`src/rtl/step_controller_if.sv`:
```
// Button, halt and enable signals shared by the step controller and the board logic that drives it.
interface step_controller_if;
  logic        step_btn;
  logic        mode_btn;
  logic        cpu_halt;
  logic        cpu_en;
  logic        run_mode;
  logic [15:0] step_count;

  modport master (
    output step_btn,
    output mode_btn,
    output cpu_halt,
    input  cpu_en,
    input  run_mode,
    input  step_count
  );

  modport slave (
    input  step_btn,
    input  mode_btn,
    input  cpu_halt,
    output cpu_en,
    output run_mode,
    output step_count
  );
endinterface

```
`src/rtl/step_controller.sv`:
```
// Single-step / auto-repeat / free-run clock-enable controller for the MIPS core.
// It also counts issued enables for the board display.
module step_controller #(
  parameter int unsigned HOLD_CYCLES   = 50_000_000,
  parameter int unsigned REPEAT_CYCLES = 10_000_000,
  parameter int unsigned RUN_DIV       = 1,
  parameter int unsigned CNT_W         = 26
) (
  input  logic             clk,
  input  logic             reset,
  step_controller_if.slave bus
);

  localparam int unsigned COUNT_W = 16;
  localparam logic [CNT_W-1:0] HOLD_LAST   = CNT_W'(HOLD_CYCLES - 1);
  localparam logic [CNT_W-1:0] REPEAT_LAST = CNT_W'(REPEAT_CYCLES - 1);
  localparam logic [CNT_W-1:0] RUN_LAST    = CNT_W'(RUN_DIV - 1);

  typedef enum logic [1:0] {
    S_IDLE,
    S_HOLD,
    S_REPEAT
  } state_t;

  state_t             state_q, state_d;
  logic [CNT_W-1:0]   timer_q, timer_d;
  logic [CNT_W-1:0]   presc_q, presc_d;
  logic               step_prev_q, mode_prev_q;
  logic               run_mode_q, run_mode_d;
  logic               cpu_en_q, cpu_en_d;
  logic [COUNT_W-1:0] count_q, count_d;

  logic step_rise_c;
  logic mode_rise_c;
  logic mode_chg_c;
  logic pulse_c;

  // State register and output registers
  always_ff @(posedge clk or negedge reset) begin
    if (!reset) begin
      state_q     <= S_IDLE;
      timer_q     <= '0;
      presc_q     <= '0;
      step_prev_q <= 1'b0;
      mode_prev_q <= 1'b0;
      run_mode_q  <= 1'b0;
      cpu_en_q    <= 1'b0;
      count_q     <= '0;
    end else begin
      state_q     <= state_d;
      timer_q     <= timer_d;
      presc_q     <= presc_d;
      step_prev_q <= bus.step_btn;
      mode_prev_q <= bus.mode_btn;
      run_mode_q  <= run_mode_d;
      cpu_en_q    <= cpu_en_d;
      count_q     <= count_d;
    end
  end

  // Mode selection, step FSM, run prescaler and halt gating
  always_comb begin
    state_d    = state_q;
    timer_d    = timer_q;
    presc_d    = presc_q;
    run_mode_d = run_mode_q;
    pulse_c    = 1'b0;

    step_rise_c = bus.step_btn & ~step_prev_q;
    mode_rise_c = bus.mode_btn & ~mode_prev_q;

    if (bus.cpu_halt) begin
      run_mode_d = 1'b0;
    end else if (mode_rise_c) begin
      run_mode_d = ~run_mode_q;
    end
    // Any mode change (toggle or halt-forced exit) restarts from a clean IDLE.
    mode_chg_c = (run_mode_d != run_mode_q);

    if (mode_chg_c) begin
      state_d = S_IDLE;
      timer_d = '0;
      presc_d = '0;
    end else if (run_mode_q) begin
      state_d = S_IDLE;
      if (presc_q == RUN_LAST) begin
        pulse_c = 1'b1;
        presc_d = '0;
      end else begin
        presc_d = presc_q + CNT_W'(1);
      end
    end else begin
      case (state_q)
        S_IDLE: begin
          if (step_rise_c) begin
            pulse_c = 1'b1;
            timer_d = '0;
            state_d = S_HOLD;
          end
        end
        S_HOLD: begin
          if (!bus.step_btn) begin
            state_d = S_IDLE;
          end else if (timer_q == HOLD_LAST) begin
            pulse_c = 1'b1;
            timer_d = '0;
            state_d = S_REPEAT;
          end else begin
            timer_d = timer_q + CNT_W'(1);
          end
        end
        S_REPEAT: begin
          if (!bus.step_btn) begin
            state_d = S_IDLE;
          end else if (timer_q == REPEAT_LAST) begin
            pulse_c = 1'b1;
            timer_d = '0;
          end else begin
            timer_d = timer_q + CNT_W'(1);
          end
        end
        default: begin
          state_d = S_IDLE;
          timer_d = '0;
        end
      endcase
    end

    // Pulses requested while halted are dropped, never queued.
    cpu_en_d = pulse_c & ~bus.cpu_halt;
    count_d  = count_q + COUNT_W'(cpu_en_d);
  end

  assign bus.cpu_en     = cpu_en_q;
  assign bus.run_mode   = run_mode_q;
  assign bus.step_count = count_q;

endmodule

```
`src/flat_wrapper.sv`:
```
// flat-port wrapper written by rule: the top's interface ports become plain ports
module step_controller_flat 
#(
  parameter int unsigned HOLD_CYCLES   = 50_000_000,
  parameter int unsigned REPEAT_CYCLES = 10_000_000,
  parameter int unsigned RUN_DIV       = 1,
  parameter int unsigned CNT_W         = 26
)
  (clk, reset, bus_step_btn, bus_mode_btn, bus_cpu_halt, bus_cpu_en, bus_run_mode, bus_step_count);
  step_controller_if bus_i ();
  input  logic clk;
  input  logic reset;
  input wire logic [$bits(bus_i.step_btn)-1:0] bus_step_btn;
  input wire logic [$bits(bus_i.mode_btn)-1:0] bus_mode_btn;
  input wire logic [$bits(bus_i.cpu_halt)-1:0] bus_cpu_halt;
  output wire logic [$bits(bus_i.cpu_en)-1:0] bus_cpu_en;
  output wire logic [$bits(bus_i.run_mode)-1:0] bus_run_mode;
  output wire logic [$bits(bus_i.step_count)-1:0] bus_step_count;
  assign bus_i.step_btn = bus_step_btn;
  assign bus_i.mode_btn = bus_mode_btn;
  assign bus_i.cpu_halt = bus_cpu_halt;
  assign bus_cpu_en = bus_i.cpu_en;
  assign bus_run_mode = bus_i.run_mode;
  assign bus_step_count = bus_i.step_count;
  step_controller #(.HOLD_CYCLES(HOLD_CYCLES), .REPEAT_CYCLES(REPEAT_CYCLES), .RUN_DIV(RUN_DIV), .CNT_W(CNT_W)) u_core (.clk(clk), .reset(reset), .bus(bus_i));
endmodule
```
`config.mk`:
```
export PLATFORM = asap7
export DESIGN_NAME = step_controller_flat
export DESIGN_NICKNAME = d
export VERILOG_FILES = /design/src/rtl/step_controller_if.sv /design/src/rtl/step_controller.sv /design/src/flat_wrapper.sv
export SDC_FILE = /design/constraint.sdc
export NUM_CORES = 1
export LEC_CHECK = 0
export BUFFER_PORTS_ARGS = -buffer_cell BUFx4_ASAP7_75t_R
export CORE_MARGIN = 2
export CORE_UTILIZATION = 55
export CORNER = WC
export CTS_BUF_LIST = BUFx4_ASAP7_75t_R BUFx8_ASAP7_75t_R
export CTS_CLUSTER_DIAMETER = 5
export CTS_CLUSTER_SIZE = 14
export DETAILED_ROUTE_END_ITERATION = 10
export GPL_ROUTABILITY_DRIVEN = 0
export PLACE_DENSITY = 0.77
export SYNTH_ARGS = -nofsm -noshare
export SYNTH_HDL_FRONTEND = slang
export SYNTH_SLANG_ARGS = --single-unit
```
`constraint.sdc`:
```
# times in ps, capacitances in fF
create_clock -name clk -period 1000 [get_ports clk]
set_clock_uncertainty 20 [all_clocks]
set_input_delay 100 -clock clk [delete_from_list [all_inputs] [get_ports clk]]
set_output_delay 100 -clock clk [all_outputs]
set_load 0.5 [all_outputs]
```
==> results of run 1 <==
[state kept, by name (all words and copies together) (netlist names)]
signal / count
u_core.bus.run_mode: 1
u_core.bus.cpu_en: 1
u_core.step_prev_q: 1
u_core.state_q: 2
u_core.mode_prev_q: 1
u_core.bus.step_count: 16
u_core.timer_q: 26
u_core.presc_q: 26
[cell type report]
| type | instances | area, um^2 | area share (%) |
|---|---|---|---|
| sequential | 74 | 28.1 | 42.2 |
| multi-input combinational | 263 | 27.3 | 41.0 |
| tie | 74 | 3.24 | 4.87 |
| timing repair buffer | 24 | 2.39 | 3.60 |
| tap | 74 | 2.16 | 3.25 |
| clock buffer | 14 | 1.65 | 2.48 |
| inverter | 36 | 1.57 | 2.37 |
| clock inverter | 2 | 0.117 | 0.176 |
[path summary, 6_finish.rpt]
path	slack, ps	endpoint
max in group asynchronous	761	u_core.state_q[0]
max	372	u_core.timer_q[5]
min in group asynchronous	14	u_core.timer_q[1]
min reg2reg	72	u_core.presc_q[23]
max reg2reg	372	u_core.timer_q[5]
min	9	u_core.step_prev_q
[Yosys cell counts (2+ instances only)]
cell type	n
OR5x1	10
OAI21x1	16
AND4x1	7
INVx1	36
XNOR2x2	18
OR3x1	32
OAI22x1	3
XOR2x2	11
OA21x2	5
OR2x2	15
DFFASRHQNx1	74
NOR2x1	8
AND2x2	20
BUFx3	2
AND3x1	32
OA211x2	3
XNOR2x1	2
OR4x1	25
AOI21x1	4
NAND2x1	27
AO21x1	19
BUFx2	12
NAND3x1	2
AND5x1	2
[through the flow]
step | hold WS, ps | setup slack (ps) | utilization (%)
6_report | 9.33 | 372 | 65.2
2_1_floorplan | 51.8 | 402 | -
3_3_place_gp | 69.6 | 389 | 63.4
5_1_grt | 3.07 | 358 | 65.2
4_1_cts | 6.99 | 373 | 65.2
3_5_place_dp | 71.9 | 377 | 63.4
[power groups by stage]
stage / Clock, W / Sequential, W / Combinational [W]
finish: 0.0000458 / 0.0000487 / 0.0000233
global route: 0.0000489 / 0.0000491 / 0.0000251
CTS: 0.0000464 / 0.0000488 / 0.0000236
detailed placement: 0 / 0.0000500 / 0.0000235
global placement: 0 / 0.0000499 / 0.0000232
floorplan: 0 / 0.0000495 / 0.0000158
[logic make-up after synthesis]
logic type,synth area share (%)
compound gates,9.60
xor+xnor,8.62
buf+inv,4.52
flops,48.4
other cells,0.0754
simple gates,28.8
[critical path: stages (launching register included)]
cell         delay [ps]
DFFASRHQNx1         125
OR4x1                74
OR5x1                82
OR4x1                65
AO22x1               59
AO21x1               96
OA211x2              99
[timing repair]
item                      4_1_cts  5_1_grt
gates resized for setup         0        0
hold buffers                    1        0
hold endpoints to repair        1        0
[per-layer routing]
layer  routed length (um)  global-route usage, %  vias to the layer above
M1                      -                      -                     1454
M2                    404                   14.9                     2180
M3                    462                   11.0                      210
M4                     85                   1.67                       21
M5                     21                   1.68                        0
M6                      0                      0                        0
M7                      0                      0                        -
==> impl_metrics.tcl, run 1 <==
set metrics [dict create \
    grt_usage_pct 5.97 \
    place_area_um2 64.6 \
    async_flop_share_pct 100 \
    cp-startpoint "u_core.timer_q[21]" \
    ys_warn_count 1 \
    leakagePower_nw 699 \
    htreeDepth 3 \
    dr.pass1.iters 3 \
    hold_path.class "in2reg" \
    worst-endpoint-required_ps 1064 \
    critical_path.startpoint_type "flip-flop" \
    coreArea_um2 102 \
    p_int_w 0.0000801 \
    postLayoutCellArea_um2 66.5 \
    grt_pass1_vias 3522 \
    dp_hpwl_um 714 \
    clk_pin_slew_ps 33 \
    netlist_area_um2 58.0 \
    cts_tree "done" \
    rsz0062_at_grt "false" \
    p_sw_w 0.0000371 \
    grt_overflow 0 \
    finalCriticalPeriod_ps 628 \
    drive_gt1_share_pct 23.0 \
    synthTopCellsByArea "DFFASRHQNx1, XNOR2x2, AND3x1, OR3x1, OR4x1" \
    vias_per_cell 6.89 \
    start_util_pct 56.9 \
    synth.largest_area_cell "DFFASRHQNx1" \
    grt_pass1_wl_um 1670 \
    io_pins 23 \
    powerDensity_mw_per_mm2 1770 \
    rows 37 \
    die_area_um2 204 \
    setup_violations 0 \
    fillers 581 \
    wl_per_cell_um 1.74 \
    vias 3865 \
    p_sw_share_pct 31.4 \
    total_power_w 0.000118 \
    fin_tns_setup_ps 0 \
    path_class "reg2reg" \
    crit_fanout 19 \
    post-cts-setup-buffer-count 0 \
    areaGrowthSynthToFinish_pct 14.6 \
    clkLatencyLatePin_ps 91 \
    hold_viol_final 0 \
    drc 0 \
    grt_max_degree 45 \
    reg2reg_from "u_core.timer_q[21]" \
    drtAntennaViolNets 0 \
    yosysTopAreaCellShare_pct 48.4 \
    ctsRootBufferMaster "BUFx4" \
    ys_ff_latch 74 \
    outcome "complete, no violations" \
    dp_cells 544 \
    cts_buffer_depth 2 \
    yosysSeqAreaShare_pct 48.4 \
    final_cell_mix "DFFASRHQNx1, TIEHIx1, INVx1, BUFx4" \
    seqPwrFrac_pct 41.3 \
    period_share_pct 62.8 \
    port_buffers 22 \
    cts_buffers 9 \
    relSlewSlack_pct 36.1 \
    slew_violations 0 \
    p_comb_share_pct 19.8 \
    dieHeight_um 14.3 \
    fmax_ghz 1.59 \
    synth_area_per_cell_um2 0.149 \
    clock_sinks 74 \
    drt_iter0_markers 111 \
    die_w_um 14.3 \
    synthCells 388 \
    drv_cap 0 \
    wirelength_um 974 \
    num-nets-final 487 \
    diodes 0 \
    arrival_ps 692 \
    holdPathStages 1 \
    synth_ff_type "DFFASRHQNx1" \
    irDropWorstVdd_mv 0.975 \
    hold_path_startpoint "bus_step_btn" \
    crit_path_end_kind "flip-flop" \
    synth_cell_type_count 27 \
    tightest_slew_ps 204 \
    clock_power_share_pct 38.9 \
    r2r.worst_path.cells 6 \
    final_cell_count_no_fill 561 \
]
Note: power is estimated with default switching activity, not from simulation.
==> inputs of run 2 (changes only) <==
PLACE_DENSITY = 0.8   (was 0.77)
clock period = 520 ps   (was 1000 ps; I/O delays follow)
==> run 2 against run 1 <==
The run now ends with hold timing, setup timing unresolved. Design area grew 13%. Via count grew 13%. Critical path type unchanged. First-iteration DRC count shrank 12%. Clock-buffer cell count shrank 3. Global-route usage grew 0.43 points. Core utilization grew 8.4 points. Routed wire length grew 11%. Worst setup slack lost 410 ps. Maximum frequency grew 12%. Sequential power grew 92%. Clock power grew 80%. Cell count grew 19%.
==> impl_metrics.tcl, run 2 (synthesis results as in run 1) <==
set metrics [dict create \
    final_cell_mix "BUFx2, DFFASRHQNx1, TIEHIx1, INVx1, OR3x1" \
    hold_path.class "in2async" \
    drt_iter0_markers 98 \
    crit_fanout 5 \
    ctsRootBufferMaster "BUFx4" \
    port_buffers 22 \
    drive_gt1_share_pct 37.6 \
    critical_path.startpoint_type "flip-flop" \
    vias 4366 \
    diodes 0 \
    rsz0062_at_grt "true" \
    fin_ws_ps -42.4 \
    relSlewSlack_pct 13.1 \
    cts_buffer_depth 2 \
    areaGrowthSynthToFinish_pct 29.3 \
    worst-endpoint-required_ps 563 \
    grt_overflow 0 \
    clkLatencyLatePin_ps 91 \
    setup_violations 44 \
    dp_cells 625 \
    period_share_pct 108 \
    fmax_ghz 1.78 \
    critPathTopFamily "simple AND/OR/NAND/NOR gates" \
    critPathMaxStageDelay_ps 104 \
    multiInputGateArea_um2 27.9 \
    tightest_slew_ps 278 \
    die_area_um2 204 \
    grt_pass1_vias 3824 \
    cts_buffers 9 \
    failed_checks "hold timing, setup timing" \
    crit_path_end_kind "flip-flop" \
    vias_per_cell 6.57 \
    path_class "reg2reg" \
    worst-path-buf-inv 0 \
    clk_pin_slew_ps 36 \
    htreeDepth 3 \
    grt_max_degree 70 \
    wl_per_cell_um 1.63 \
    dp_hpwl_um 788 \
    dieHeight_um 14.3 \
    fillers 521 \
    powerDensity_mw_per_mm2 3040 \
    wirelength_um 1080 \
    clock_sinks 74 \
    slew_violations 0 \
    drtAntennaViolNets 0 \
    io_pins 23 \
    hold_viol_final 1 \
    num-nets-final 591 \
    total_power_w 0.000228 \
    leakagePower_nw 891 \
    final_cell_count_no_fill 665 \
    dr.pass1.iters 4 \
    final_common_cell "BUFx2" \
    grt_usage_pct 6.40 \
    die_w_um 14.3 \
    coreArea_um2 102 \
    rows 37 \
    irDropWorstVdd_mv 1.77 \
    arrival_ps 606 \
    hold_slack_ps -0.123 \
    crit_slowest_cell "DFFASRHQNx1" \
    outcome "finished, violations left" \
    drc 0 \
    cp_common_cell "OR4x1" \
    grt_pass1_wl_um 1780 \
    register_area_um2 28.1 \
    start_util_pct 56.9 \
    cts_tree "done" \
    crit_chain "OR4x1 -> OR5x1 -> OR4x1 -> AO21x1 -> AO21x2 -> OR4x1 -> XNOR2x2" \
    finalCriticalPeriod_ps 562 \
    drv_cap 0 \
]
run 2: what timing repair did:
action,in CTS,in global routing
pin swaps,11,8
setup buffers,9,6
resized for setup,7,8
setup endpoints to repair,32,46
cloned,1,0
hold endpoints to repair,71,1
hold buffers,7,1
run 2: through the flow:
| stage | hold WS, ps | TNS [ps] | instance area (um^2) | setup slack, ps | util, % |
|---|---|---|---|---|---|
| after floorplan | 3.75 | -670 | 61.8 | -61.2 | - |
| after global placement | 52.5 | -220 | 71.2 | -35.0 | 69.8 |
| after detailed placement | 52.5 | -311 | 71.2 | -43.5 | 69.8 |
| after CTS | 0.470 | -320 | 74.2 | -37.0 | 72.7 |
| after global routing | 3.14 | -1338 | 75.0 | -52.8 | 73.5 |
| final | -0.123 | -933 | 75.0 | -42.4 | 73.5 |
run 2: metal layers:
layer	part of all wire (%)	vias to the layer above	wire [um]	track usage, %
M1	-	1662	-	-
M4	9.5	14	103	1.51
M7	0	-	0	0
M5	1.8	0	20	1.94
M2	40	2419	428	15.8
M6	0	0	0	0
M3	49	271	531	12.1
run 2: path summary, 6_finish.rpt:
| kind | start | endpoint | slack [ps] | cells after the start |
|---|---|---|---|---|
| worst min-delay path | reset | u_core.timer_q[13] | -0.1 | 2 |
| max in group asynchronous | reset | u_core.timer_q[3] | 329 | 3 |
| worst max-delay path | u_core.timer_q[20] | u_core.bus.step_count[12] | -42 | 7 |
| min in group clk | bus_cpu_halt | u_core.bus.cpu_en | 16 | 4 |
| worst max register to register | u_core.timer_q[20] | u_core.bus.step_count[12] | -42 | 7 |
| worst min register to register | u_core.presc_q[23] | u_core.presc_q[23] | 71 | 1 |
run 2: report_power, final:
part           leakage (nW)  switching, W  internal [W]
Clock                  26.0     0.0000454     0.0000370
Sequential              139    0.00000629     0.0000869
Combinational           726     0.0000245     0.0000267
Total                   891     0.0000761      0.000151
run 2: area by class of cell:
type / count / share of cell area (%)
sequential: 74 / 37.4
tie: 74 / 4.32
tap: 74 / 2.88
clock inverter: 5 / 0.447
timing repair buffer: 128 / 14.0
inverter: 36 / 2.10
clock buffer: 11 / 1.69
multi-input combinational: 263 / 37.2
